`src/rtl/uart_echo_tester_if.sv`:
```
// ============================================================================
//  Module   : uart_echo_tester_if
//  Purpose  : Byte-level link between the echo tester and the 8N1 tx/rx pair.
//  Revision : 1.0 - initial release
// ============================================================================
`default_nettype none

interface uart_echo_tester_if;
   logic [7:0] tx_data;
   logic       tx_send;
   logic       tx_busy;
   logic [7:0] rx_data;
   logic       rx_ready;

   modport master (
      output tx_data,
      output tx_send,
      input  tx_busy,
      input  rx_data,
      input  rx_ready
   );

   modport slave (
      input  tx_data,
      input  tx_send,
      output tx_busy,
      output rx_data,
      output rx_ready
   );
endinterface

`default_nettype wire

```
`src/rtl/uart_echo_tester.sv`:
```
// ============================================================================
//  Module   : uart_echo_tester
//  Purpose  : Sends an incrementing byte sequence, checks each echo, and counts
//             mismatches plus timeouts.
//  Revision : 1.0 - initial release
// ============================================================================
`default_nettype none

module uart_echo_tester #(
   parameter int         TIMEOUT_CYCLES = 60000,
   parameter logic [7:0] SEED           = 8'h00
) (
   input  logic               hwclk,
   input  logic               rst_n,
   input  logic               start,
   input  logic [15:0]        num_bytes,
   uart_echo_tester_if.master uart,
   output logic               running,
   output logic               done,
   output logic               pass,
   output logic [15:0]        err_count,
   output logic [15:0]        sent_count,
   output logic               led
);

   localparam logic [2:0] c_st_idle   = 3'd0;
   localparam logic [2:0] c_st_send   = 3'd1;
   localparam logic [2:0] c_st_wait   = 3'd2;
   localparam logic [2:0] c_st_check  = 3'd3;
   localparam logic [2:0] c_st_finish = 3'd4;

   localparam int            c_cw      = $clog2(TIMEOUT_CYCLES) + 1;
   localparam logic [c_cw-1:0] c_to_last = c_cw'(TIMEOUT_CYCLES - 1);

   logic [2:0]      r_state;
   logic [2:0]      w_next;
   logic [15:0]     r_count_lat;
   logic [c_cw-1:0] r_to_cnt;
   logic [c_cw-1:0] w_to_inc;
   logic            w_to_hit;
   logic [1:0]      r_sync;
   logic            r_sync_q;
   logic            r_rx_edge;
   logic [7:0]      r_rx_byte;
   logic            r_timed_out;
   logic [7:0]      r_tx_data;
   logic            w_tx_send;
   logic [15:0]     w_err_inc;

   // Counter is cleared on send, so the incremented value reaching the terminal
   // count places CHECK exactly TIMEOUT_CYCLES after the send cycle.
   assign w_to_inc  = r_to_cnt + 1'b1;
   assign w_to_hit  = (w_to_inc == c_to_last);
   assign w_err_inc = (err_count == 16'hFFFF) ? err_count : err_count + 16'd1;

   assign uart.tx_data = r_tx_data;
   assign uart.tx_send = w_tx_send;

   always_ff @(posedge hwclk or negedge rst_n) begin
      if (!rst_n) begin
         r_state <= c_st_idle;
      end else begin
         r_state <= w_next;
      end
   end

   always_comb begin
      w_next = r_state;
      case (r_state)
         c_st_idle: begin
            if (start) begin
               w_next = (num_bytes == 16'd0) ? c_st_finish : c_st_send;
            end
         end
         c_st_send: begin
            if (!uart.tx_busy) begin
               w_next = c_st_wait;
            end
         end
         c_st_wait: begin
            if (r_rx_edge || w_to_hit) begin
               w_next = c_st_check;
            end
         end
         c_st_check: begin
            w_next = (sent_count == r_count_lat) ? c_st_finish : c_st_send;
         end
         c_st_finish: w_next = c_st_idle;
         default:     w_next = c_st_idle;
      endcase
   end

   always_comb begin
      w_tx_send = (r_state == c_st_send) && !uart.tx_busy;
   end

   always_ff @(posedge hwclk or negedge rst_n) begin
      if (!rst_n) begin
         r_sync      <= 2'b00;
         r_sync_q    <= 1'b0;
         r_rx_edge   <= 1'b0;
         r_rx_byte   <= 8'h00;
         r_timed_out <= 1'b0;
         r_to_cnt    <= '0;
         r_count_lat <= 16'd0;
         r_tx_data   <= SEED;
         running     <= 1'b0;
         done        <= 1'b0;
         pass        <= 1'b0;
         err_count   <= 16'd0;
         sent_count  <= 16'd0;
         led         <= 1'b0;
      end else begin
         r_sync    <= {r_sync[0], uart.rx_ready};
         r_sync_q  <= r_sync[1];
         r_rx_edge <= r_sync[1] & ~r_sync_q;
         done      <= (r_state == c_st_finish);
         case (r_state)
            c_st_idle: begin
               if (start) begin
                  r_count_lat <= num_bytes;
                  err_count   <= 16'd0;
                  sent_count  <= 16'd0;
                  pass        <= 1'b0;
                  r_tx_data   <= SEED;
                  running     <= 1'b1;
               end
            end
            c_st_send: begin
               if (w_tx_send) begin
                  sent_count <= sent_count + 16'd1;
                  r_to_cnt   <= '0;
               end
            end
            c_st_wait: begin
               // An echo edge on the terminal-count cycle takes priority.
               if (r_rx_edge) begin
                  r_rx_byte   <= uart.rx_data;
                  r_timed_out <= 1'b0;
               end else begin
                  r_to_cnt <= w_to_inc;
                  if (w_to_hit) begin
                     r_timed_out <= 1'b1;
                     err_count   <= w_err_inc;
                  end
               end
            end
            c_st_check: begin
               if (!r_timed_out) begin
                  if (r_rx_byte != r_tx_data) begin
                     err_count <= w_err_inc;
                  end else begin
                     led <= ~led;
                  end
               end
               if (sent_count != r_count_lat) begin
                  r_tx_data <= r_tx_data + 8'd1;
               end
            end
            c_st_finish: begin
               pass    <= (err_count == 16'd0);
               running <= 1'b0;
            end
            default: ;
         endcase
      end
   end

endmodule

`default_nettype wire

```
`src/flat_wrapper.sv`:
```
// flat-port wrapper written by rule: the top's interface ports become plain ports
module uart_echo_tester_flat 
#(
   parameter int         TIMEOUT_CYCLES = 60000,
   parameter logic [7:0] SEED           = 8'h00
)
  (hwclk, rst_n, start, num_bytes, running, done, pass, err_count, sent_count, led, uart_tx_data, uart_tx_send, uart_tx_busy, uart_rx_data, uart_rx_ready);
  uart_echo_tester_if uart_i ();
  input  logic hwclk;
  input  logic rst_n;
  input  logic start;
  input  logic [15:0] num_bytes;
  output logic running;
  output logic done;
  output logic pass;
  output logic [15:0] err_count;
  output logic [15:0] sent_count;
  output logic led;
  output wire logic [$bits(uart_i.tx_data)-1:0] uart_tx_data;
  output wire logic [$bits(uart_i.tx_send)-1:0] uart_tx_send;
  input wire logic [$bits(uart_i.tx_busy)-1:0] uart_tx_busy;
  input wire logic [$bits(uart_i.rx_data)-1:0] uart_rx_data;
  input wire logic [$bits(uart_i.rx_ready)-1:0] uart_rx_ready;
  assign uart_tx_data = uart_i.tx_data;
  assign uart_tx_send = uart_i.tx_send;
  assign uart_i.tx_busy = uart_tx_busy;
  assign uart_i.rx_data = uart_rx_data;
  assign uart_i.rx_ready = uart_rx_ready;
  uart_echo_tester #(.TIMEOUT_CYCLES(TIMEOUT_CYCLES), .SEED(SEED)) u_core (.hwclk(hwclk), .rst_n(rst_n), .start(start), .num_bytes(num_bytes), .uart(uart_i), .running(running), .done(done), .pass(pass), .err_count(err_count), .sent_count(sent_count), .led(led));
endmodule
```
`config.mk`:
```
export PLATFORM = ihp-sg13g2
export DESIGN_NAME = uart_echo_tester_flat
export DESIGN_NICKNAME = d
export VERILOG_FILES = /design/src/rtl/uart_echo_tester_if.sv /design/src/rtl/uart_echo_tester.sv /design/src/flat_wrapper.sv
export SDC_FILE = /design/constraint.sdc
export NUM_CORES = 1
export LEC_CHECK = 0
export BUFFER_PORTS_ARGS = -buffer_cell sg13g2_buf_2
export CORE_ASPECT_RATIO = 1.5
export CORE_MARGIN = 20
export CORE_UTILIZATION = 30
export CTS_CLUSTER_DIAMETER = 50
export DETAILED_ROUTE_END_ITERATION = 6
export GPL_TIMING_DRIVEN = 0
export HOLD_SLACK_MARGIN = 0.12
export PLACE_DENSITY = 0.44
export SYNTH_ARGS = -nofsm -noshare
export SYNTH_HDL_FRONTEND = slang
export SYNTH_SLANG_ARGS = --single-unit
```
`constraint.sdc`:
```
create_clock -name hwclk -period 1.6 [get_ports hwclk]
set_input_delay 0.08 -clock hwclk [delete_from_list [all_inputs] [get_ports hwclk]]
set_output_delay 0.08 -clock hwclk [all_outputs]
set_load 0.01 [all_outputs]
```
==> results of run 1 <==
[power groups by stage]
stage,sequential (mW),clock (mW),combinational [mW]
5_1_grt,4.01,2.37,2.19
3_5_place_dp,4.00,0,1.78
3_3_place_gp,4.00,0,1.68
4_1_cts,3.98,2.28,1.88
2_1_floorplan,3.96,0,1.23
6_report,3.97,2.24,1.99
[worst min-delay path by stage]
stage,to,depth (start not counted),from
2_1_floorplan,u_core.r_sync[0],0,uart_rx_ready
3_5_place_dp,u_core.r_sync[0],1,uart_rx_ready
5_1_grt,u_core.sent_count[14],6,uart_tx_busy
3_3_place_gp,u_core.r_sync[0],1,uart_rx_ready
6_report,u_core.sent_count[14],6,uart_tx_busy
4_1_cts,u_core.r_state[1],5,uart_tx_busy
[cells in the final DEF (no fill, tap or decap), types with 2 or more instances in the layout]
master / n
dfrbpq_1: 93
buf_2: 89
buf_1: 62
o21ai_1: 59
nor2_1: 46
xnor2_1: 37
mux2_1: 29
nand2_1: 27
dlygate4sd3_1: 26
nand4_1: 20
nand3_1: 20
a21oi_1: 18
buf_16: 18
inv_1: 16
nor4_1: 16
buf_4: 14
and2_1: 14
nand2b_1: 13
xor2_1: 13
nor3_1: 9
buf_8: 6
nor4_2: 6
nand3b_1: 6
nor2b_1: 4
nor3_2: 4
a21o_1: 4
nor2b_2: 3
or4_1: 3
nor2_2: 3
or2_1: 3
a22oi_1: 3
mux2_2: 2
and4_1: 2
[cells in the mapped netlist (11+ instances only)]
library cell | n | area (sq um)
a21oi_1 | 19 | 172
and2_1 | 14 | 127
buf_1 | 16 | 116
buf_4 | 11 | 160
dfrbpq_1 | 93 | 4560
inv_1 | 14 | 76.2
mux2_1 | 29 | 526
nand2_1 | 27 | 196
nand2b_1 | 13 | 118
nand3_1 | 20 | 181
nand4_1 | 20 | 218
nor2_1 | 49 | 356
nor3_1 | 11 | 99.8
nor4_1 | 18 | 196
o21ai_1 | 59 | 535
xnor2_1 | 37 | 537
xor2_1 | 13 | 189
[critical path: stages (launching register included)]
cell and delay, ns:
dfrbpq_1 0.17, buf_4 0.08, buf_8 0.08, or4_1 0.22, nor4_2 0.20, a21o_1 0.16
nand4_1 0.11, buf_4 0.12, buf_16 0.08, buf_16 0.07, o21ai_1 0.09, o21ai_1 0.06
[metrics by stage]
step / power [mW] / instance area [sq um] / TNS (ns) / cells
floorplan: 5.18 / 9080 / 0 / 513
global placement: 5.68 / 9750 / -0.602 / 586
detailed placement: 5.78 / 10000 / -6.41 / 622
CTS: 8.14 / 11400 / 0 / 680
global route: 8.57 / 11600 / -0.0658 / 697
finish: 8.20 / 11600 / 0 / 697
[cells by family after synthesis]
group / after synthesis
compound gates: 86
xor+xnor: 50
buf+inv: 49
flops: 93
mux: 31
simple gates: 204
[registers in the layout, indices dropped and copies added, names as in the netlist]
signal and flops:
u_core.err_count 16, u_core.running 1, u_core.r_rx_byte 8, u_core.r_rx_edge 1
u_core.r_sync 2, u_core.pass 1, u_core.done 1, u_core.sent_count 16
u_core.r_count_lat 16, u_core.r_to_cnt 17, u_core.r_sync_q 1, u_core.r_timed_out 1
u_core.uart.tx_data 8, u_core.r_state 3, u_core.led 1
[layout make-up]
| class | count | area share (%) |
|---|---|---|
| flip-flops and latches | 93 | 39.3 |
| multi-input cells | 371 | 35.2 |
| repair buffers | 164 | 14.5 |
| clock buffers | 17 | 6.47 |
| plain buffers | 35 | 3.74 |
| inverters | 14 | 0.673 |
| clock inverters | 3 | 0.141 |
[per-layer routing]
metal,track usage [%],part of all wire [%],up-vias
Metal2,16.7,59,1930
Metal5,0,0,-
Metal1,-,-,2229
Metal3,8.37,39,71
Metal4,0.0480,2.5,0
[timing repair]
action / CTS / global route
endpoints found under the setup margin: 51 / 43
gates resized for setup: 17 / 19
hold endpoints to repair: 28 / 0
pin swaps: 9 / 25
setup buffers: 12 / 17
hold buffers: 26 / 0
==> flow_summary.json, run 1 <==
{
  "ctsRootBufferMaster": "buf_8",
  "critPathArrivalTime_ns": 1.72,
  "syn-num-nets": 542,
  "r2r_end": "u_core.err_count[8]",
  "synth_xor_area_share_pct": 7.99,
  "setup_slack_ns": 0.0563,
  "ff2ff_path_depth": 11,
  "synthMuxAreaShare_pct": 6.23,
  "period_share_pct": 96.5,
  "power.leakage_nw": 1190,
  "chipHeight_um": 253,
  "synth-simple-area-share_pct": 21.2,
  "failed_checks": "fanout limit",
  "cp-end-kind": "flip-flop",
  "wl_metal2_mm": 12.0,
  "worst_pin_slew_ns": 0.330,
  "grtUsageTotal_pct": 6.05,
  "min_path_type": "in -> reg",
  "slew_violations": 0,
  "ant_nets": 0,
  "internal_power_mw": 6.29,
  "synthFlopType": "dfrbpq_1",
  "nNetsFinal": 725,
  "io_buffers": 73,
  "areaGrowthSynthToFinish_pct": 27.5,
  "synth_cells": 513,
  "combPwrFrac_pct": 24.3,
  "swShare_pct": 23.2,
  "layout-drive-gt1-share_pct": 21.5,
  "vdd_drop_max_mv": 10.5,
  "cts_tree": "built",
  "synth.ff_latch_count": 93,
  "route.detailed.drc": 0,
  "whs_ns": 0.170,
  "power_switching_mw": 1.91,
  "cts_max_path_buffers": 2,
  "via_count": 4230,
  "die_x_um": 182,
  "relSlewSlack_pct": 86.8,
  "clk_transition_reported_paths_ns": 0.03,
  "grt_pass1_wl_mm": 31.1,
  "final_core_util_pct": 39.4,
  "wl_per_cell_um": 29.3,
  "crit_type": "reg -> reg",
  "synth_compound_area_share_pct": 8.87,
  "pwr-share-seq_pct": 48.4,
  "n_antenna_cell": 0,
  "yosysWarnings": 1,
  "gr-total-overflow": 0,
  "worstSetupEndpoint": "u_core.err_count[8]",
  "p_per_area_mw_per_mm2": 708,
  "syn_avg_cell_area_sq_um": 17.7,
  "dr.pass1.iters": 7,
  "clock_sinks": 93,
  "grt_pass1_vias": 4328,
  "crit_start": "u_core.r_to_cnt[0]",
  "drt_iter0_drc": 178,
  "htree_levels": 4,
  "ff2ff_setup_slack_ns": 0.06,
  "die_area_sq_mm": 0.0461,
  "place_congestion": 0.518,
  "grt_max_degree": 17,
  "clock_skew_ns": 0.00289,
  "rsz0062_at_grt": "true",
  "wl_metal4_um": 513,
  "clock_latency_ns": 0.30,
  "max_freq_mhz": 648,
  "cp-start-kind": "flip-flop",
  "pin_count": 74,
  "cts_inserted_buffers": 17,
  "synth_area_sq_mm": 0.00908,
  "rows": 55,
  "setup_viol": 0,
  "routed_wl_mm": 20.4,
  "start_util_pct": 30.9,
  "path_max_fanout": 8,
  "dp_hpwl_mm": 15.6,
  "drt-vias-per-instance": 6.07,
  "grt_antenna_before_repair": 0,
  "required_ns": 1.77,
  "synthDistinctLibCells": 38,
  "drv_fanout": 1,
  "synth_comb_area_leader": "simple AND/OR/NAND/NOR gates",
  "fin_crit_ns": 1.54,
  "nFillCells": 1853,
  "clkPwrFrac_pct": 27.3,
  "seq_area_sq_mm": 0.00456,
  "wl_metal3_mm": 7.96,
  "drv_cap": 0,
  "pre_cts_ws_ns": -0.278,
  "final_hold_viol_count": 0,
  "outcome": "finished, violations left",
  "multi_input_comb_area_sq_mm": 0.00408,
  "taps": 0,
  "rr_startpoint": "u_core.r_to_cnt[0]",
  "synth_seq_area_share_pct": 50.2,
  "core-area_sq_mm": 0.0294
}
No activity file was read; power rests on OpenSTA's default activity.
==> run 2, diff against run 1 <==
- ABC_AREA: not set -> 1
- PLACE_DENSITY: 0.44 -> 0.45
==> run 2 against run 1 <==
The run ends with fanout limit, setup timing unresolved. Sequential share of layout area fell by 0.84 points. Largest power group unchanged. Highest routed layer unchanged. Global-route usage increased by 0.38 points. Critical endpoint is now u_core.err_count[10]. Sequential power grew 7.3%.
==> flow_summary.json, run 2 <==
{
  "final_common_cell": "buf_1",
  "final_cell_area_sq_mm": 0.0119,
  "grt_max_degree": 17,
  "place_congestion": 0.511,
  "setup_slack_ns": -0.168,
  "syn_avg_cell_area_sq_um": 15.8,
  "wl_metal4_um": 521,
  "synth_area_sq_mm": 0.00876,
  "placed_area_sq_mm": 0.00965,
  "core-area_sq_mm": 0.0284,
  "grt_antenna_before_repair": 0,
  "dr.pass1.iters": 4,
  "clock_skew_ns": 0.00944,
  "clock_sinks": 93,
  "synth_area_leader_cell": "dfrbpq_1",
  "wl_metal2_mm": 12.4,
  "relSlewSlack_pct": 89.1,
  "nNetsFinal": 811,
  "highest_layer": "Metal4",
  "htree_levels": 4,
  "yosysMostFrequentCell": "dfrbpq_1",
  "grt_pass1_vias": 4585,
  "drv_fanout": 1,
  "worst_pin_slew_ns": 0.273,
  "path_max_fanout": 4,
  "seq_area_sq_mm": 0.00458,
  "rows": 54,
  "synth_common_cells": "93 x dfrbpq_1, 78 x nand2_1, 76 x inv_1, 51 x nor2_1, 34 x nor3_1",
  "final_hold_viol_count": 0,
  "synth.ff_latch_count": 93,
  "p_per_area_mw_per_mm2": 776,
  "critPathArrivalTime_ns": 1.95,
  "setup_viol": 19,
  "rsz0062_at_grt": "true",
  "failed_checks": "fanout limit, setup timing",
  "route.detailed.drc": 0,
  "synth_top_area_share_pct": 52.0,
  "ant_nets": 0,
  "grt_pass1_wl_mm": 32.0,
  "cts_tree": "built",
  "die_x_um": 180,
  "wl_per_cell_um": 26.7,
  "grtUsageTotal_pct": 6.43,
  "wl_metal3_mm": 8.31,
  "fin_crit_ns": 1.77,
  "synth_cells": 553,
  "layout-drive-gt1-share_pct": 27.0,
  "taps": 0,
  "gr-total-overflow": 0,
  "final_core_util_pct": 41.9,
  "vdd_drop_max_mv": 10.2,
  "largest_register_ffs": 17,
  "pin_count": 74,
  "layout_common_cells": "107 x buf_1, 89 x buf_2, 81 x dfrbpq_1, 68 x inv_1, 58 x nand2_1",
  "fin_cells": 795,
  "n_antenna_cell": 0,
  "drv_cap": 0,
  "clock_latency_ns": 0.30,
  "cp-start-kind": "flip-flop",
  "power.leakage_nw": 1100,
  "nFillCells": 1786,
  "io_buffers": 73,
  "start_util_pct": 30.8,
  "min_path_type": "reg -> reg",
  "cp-end-kind": "flip-flop",
  "outcome": "finished, violations left",
  "multi_input_comb_area_sq_mm": 0.00384,
  "crit_type": "reg -> reg",
  "top_register": "u_core.r_to_cnt",
  "cts_inserted_buffers": 17,
  "yosysWarnings": 1,
  "synth_seq_area_share_pct": 52.0,
  "chipHeight_um": 249,
  "yosys-top-cells-area": "dfrbpq_1 52%, nand2_1 6.5%, inv_1 4.7%, nor2_1 4.2%, mux2_1 4.1%",
  "placed_cells": 654,
  "areaGrowthSynthToFinish_pct": 35.8,
  "drt_iter0_drc": 257,
  "synthFlopType": "dfrbpq_1",
  "synthDistinctLibCells": 28,
  "clk_transition_reported_paths_ns": 0.03,
  "ctsRootBufferMaster": "buf_8",
  "routed_wl_mm": 21.2,
  "period_share_pct": 111,
  "cts_max_path_buffers": 2,
  "die_area_sq_mm": 0.0448,
  "required_ns": 1.78,
  "drt-vias-per-instance": 5.75,
  "syn-num-nets": 582,
  "via_count": 4568,
  "dp_hpwl_mm": 15.5,
  "max_freq_mhz": 565,
  "slew_violations": 0
}
[run 2: cell families after synthesis]
| family | synth area share (%) |
|---|---|
| and+or+nand+nor | 27.5 |
| DFF | 52.0 |
| buffers and inverters | 6.11 |
| AOI/OAI and AO/OA | 6.44 |
| xor gates and xnor gates | 3.81 |
| muxes | 4.14 |
[run 2: area by class of cell]
| type | instances | area share (%) |
|---|---|---|
| timing repair buffer | 210 | 17.4 |
| buffer | 11 | 1.02 |
| inverter | 76 | 3.68 |
| sequential | 93 | 38.5 |
| clock buffer | 29 | 7.03 |
| clock inverter | 3 | 0.137 |
| multi-input combinational | 373 | 32.3 |
[run 2: what timing repair did]
| action | CTS | global route |
|---|---|---|
| hold endpoints to repair | 28 | 0 |
| pin swaps | 29 | 26 |
| setup buffers | 58 | 32 |
| resized for setup | 44 | 37 |
| hold buffers | 27 | 0 |
| setup endpoints to repair | 63 | 62 |
[run 2: path summary, 6_finish.rpt]
kind / startpoint / end / slack, ns / cells past startpoint
worst max-delay path: u_core.err_count[1] / u_core.err_count[10] / -0.17 / 19
worst min-delay path: u_core.r_sync[0] / u_core.r_sync[1] / 0.19 / 0
worst min register to register: u_core.r_sync[0] / u_core.r_sync[1] / 0.19 / 0
min in group asynchronous: rst_n / u_core.err_count[11] / 0.31 / 3
max in group asynchronous: rst_n / u_core.r_to_cnt[14] / 0.86 / 4
worst max register to register: u_core.err_count[1] / u_core.err_count[10] / -0.17 / 19
[run 2: metrics by stage]
| stage | total power, mW | TNS, ns | hold WS (ns) | setup WS [ns] |
|---|---|---|---|---|
| finish | 9.23 | -2.43 | 0.192 | -0.168 |
| global placement | 6.21 | -8.64 | 0.173 | -0.419 |
| floorplan | 5.58 | -0.0160 | 0.112 | -0.00590 |
| global route | 9.67 | -4.93 | 0.202 | -0.291 |
| detailed placement | 6.32 | -14.90 | 0.174 | -0.639 |
| CTS | 9.07 | -2.34 | 0.192 | -0.137 |
[run 2: worst max-delay path, cell delays in order (launching register included)]
cell	delay, ns
dfrbpq_2	0.19
nand2_2	0.07
nor3_2	0.10
nand4_1	0.10
buf_2	0.11
nor3_2	0.12
buf_1	0.11
buf_1	0.07
buf_1	0.07
buf_2	0.08
buf_1	0.08
buf_1	0.07
buf_1	0.06
buf_1	0.06
buf_1	0.06
and2_1	0.10
nor2_2	0.04
nor3_2	0.08
nand2_1	0.06
nand2_1	0.03
[run 2: power breakdown]
| part | internal [mW] | total [mW] | switching (mW) |
|---|---|---|---|
| Combinational | 1.25 | 2.62 | 1.36 |
| Sequential | 3.98 | 4.26 | 0.278 |
| Clock | 1.59 | 2.36 | 0.771 |
[run 2: per-layer routing]
layer | up-vias | global-route usage (%)
Metal1 | 2379 | -
Metal2 | 2083 | 17.7
Metal3 | 106 | 8.85
Metal4 | 0 | 0.0398
Metal5 | - | 0
==> run 3, diff against run 2 <==
==> constraint.sdc (replaced) <==
create_clock -name hwclk -period 1.6 [get_ports hwclk]
set_input_delay 0.16 -clock hwclk [delete_from_list [all_inputs] [get_ports hwclk]]
set_output_delay 0.16 -clock hwclk [all_outputs]
set_load 0.01 [all_outputs]
==> run 3 against run 2 <==
The flow still finishes with violations (fanout limit, setup timing). Combinational power hardly changed. Worst setup slack got worse by 0.0010 ns. Sequential power barely moved. Critical path depth is the same. Clock-buffer cell count stayed put. Hold slack worse by 0.019 ns. Cell area shrank 0.14%. Sequential share of layout area rose by 0.053 points. Sequential cell count unchanged. Via count shrank 0.33%. Global-route usage hardly changed. Non-clock buffer count down 1. Largest power group unchanged.
==> flow_summary.json, run 3 (same netlist as run 2, synthesis figures left out) <==
{
  "outcome": "finished, violations left",
  "failed_checks": "fanout limit, setup timing",
  "clock_latency_ns": 0.30,
  "drv_cap": 0,
  "nNetsFinal": 810,
  "drv_fanout": 1,
  "min_path_type": "in -> reg",
  "rsz0062_at_grt": "true",
  "slew_violations": 0,
  "holdPathStages": 5,
  "period_share_pct": 111,
  "worst_pin_slew_ns": 0.268,
  "placed_cells": 654,
  "cts_max_path_buffers": 2,
  "relSlewSlack_pct": 89.3,
  "whs_ns": 0.173,
  "largest_register_ffs": 17,
  "grtUsageTotal_pct": 6.43,
  "n_antenna_cell": 0,
  "ff2ff_setup_slack_ns": -0.17,
  "clk_transition_reported_paths_ns": 0.03,
  "required_ns": 1.78,
  "crit_family": "buffers and inverters",
  "wl_per_cell_um": 26.7,
  "max_freq_mhz": 565,
  "path_max_fanout": 4,
  "clock_sinks": 93,
  "layout_common_cells": "107 x buf_1, 89 x buf_2, 81 x dfrbpq_1, 68 x inv_1, 58 x nand2_1",
  "place_congestion": 0.511,
  "fin_crit_ns": 1.77,
  "max_stage_delay_ns": 0.19,
  "hp-start": "start",
  "areaGrowthSynthToFinish_pct": 35.6,
  "rr_startpoint": "u_core.err_count[1]",
  "final_common_cell": "buf_1",
  "ant_nets": 0,
  "power_mw": 9.23,
  "setup_viol": 18,
  "critical_path_depth": 19,
  "route.detailed.drc": 0,
  "power.leakage_nw": 1100,
  "pin_count": 74,
  "cp-end-kind": "flip-flop",
  "crit_start": "u_core.err_count[1]",
  "ctsRootBufferMaster": "buf_8",
  "critPathArrivalTime_ns": 1.95,
  "chipHeight_um": 249,
  "die_x_um": 180,
  "grt_pass1_vias": 4588,
  "vdd_drop_max_mv": 10.4,
  "die_area_sq_mm": 0.0448,
  "grt_antenna_before_repair": 0,
  "grt_max_degree": 17,
  "layout-drive-gt1-share_pct": 27.1,
  "cp-start-kind": "flip-flop",
  "taps": 0,
  "setup_slack_ns": -0.169,
  "cts_inserted_buffers": 17,
  "drt-vias-per-instance": 5.73,
  "crit_top_cell": "buf_1",
  "top_register": "u_core.r_to_cnt",
  "slowest_stage": "dfrbpq_2",
  "critical_path.cell_chain": "nand2_2 > nor3_2 > nand4_1 > buf_2 > nor3_2 > buf_1 > buf_1 > buf_1 > buf_2 > buf_1 > buf_1 > buf_1 > buf_1 > buf_1 > and2_1 > nor2_2 > nor3_2 > nand2_1 > nand2_1",
  "dp_hpwl_mm": 15.5,
  "ff2ff_path_depth": 19,
  "start_util_pct": 30.8,
  "routed_wl_mm": 21.2,
  "io_buffers": 73,
  "fin_cells": 794,
  "via_count": 4553,
  "core-area_sq_mm": 0.0284,
  "crit_type": "reg -> reg",
  "p_per_area_mw_per_mm2": 777,
  "htree_levels": 4,
  "final_hold_viol_count": 0,
  "path_buf_inv": 10,
  "rows": 54,
  "nFillCells": 1783,
  "cts_tree": "built",
  "dr.pass1.iters": 4,
  "grt_pass1_wl_mm": 32.0,
  "clock_skew_ns": 0.00943,
  "gr-total-overflow": 0,
  "drt_iter0_drc": 249,
  "pre_cts_ws_ns": -0.639
}
run 3: final timing paths:
path | endpoint
min in group asynchronous | u_core.err_count[11]
max reg2reg | u_core.err_count[10]
max in group asynchronous | u_core.r_to_cnt[14]
max | u_core.err_count[10]
min reg2reg | u_core.r_sync[1]
min | u_core.r_state[1]
run 3: worst reg2reg max path, stage delays in order (launching register included):
cell and delay, ns:
dfrbpq_2 0.19, nand2_2 0.07, nor3_2 0.10, nand4_1 0.10, buf_2 0.11, nor3_2 0.12
buf_1 0.11, buf_1 0.07, buf_1 0.07, buf_2 0.08, buf_1 0.08, buf_1 0.07
buf_1 0.06, buf_1 0.06, buf_1 0.06, and2_1 0.10, nor2_2 0.04, nor3_2 0.08
nand2_1 0.06, nand2_1 0.03
run 3: where the power goes:
| group | internal, mW | switching, mW |
|---|---|---|
| clock network | 1.59 | 0.773 |
| registers | 3.98 | 0.278 |
| logic | 1.25 | 1.36 |
| total | 6.82 | 2.41 |
run 3: repair_timing:
| action | 4_1_cts | 5_1_grt |
|---|---|---|
| resized for setup | 44 | 37 |
| hold buffers | 26 | 0 |
| setup buffers | 58 | 32 |
| endpoints found under the setup margin | 63 | 62 |
| endpoints found under the hold margin | 26 | 0 |
| pin swaps | 29 | 26 |
run 3: layout make-up:
class	instances	area [sq um]	share of cell area, %
flip-flops and latches	93	4580	38.5
multi-input cells	373	3840	32.3
repair buffers	209	2050	17.3
clock buffers	29	836	7.04
inverters	76	437	3.68
plain buffers	11	122	1.02
clock inverters	3	16.3	0.137
run 3: metrics by stage:
step                      TNS (ns)  area, sq um  util [%]
after floorplan            -0.0160         8780         -
after global placement      -11.98         9440      33.2
after detailed placement    -14.90         9650      33.9
after CTS                    -2.34        11500      40.5
after global routing         -4.93        11900      41.8
final                        -2.46        11900      41.8
run 3: metal layers:
metal	share of wire (%)	routed length (um)	track usage, %
Metal2	58	12300	17.7
Metal3	39	8240	8.86
Metal4	3.0	646	0.0398
Metal5	0	0	0
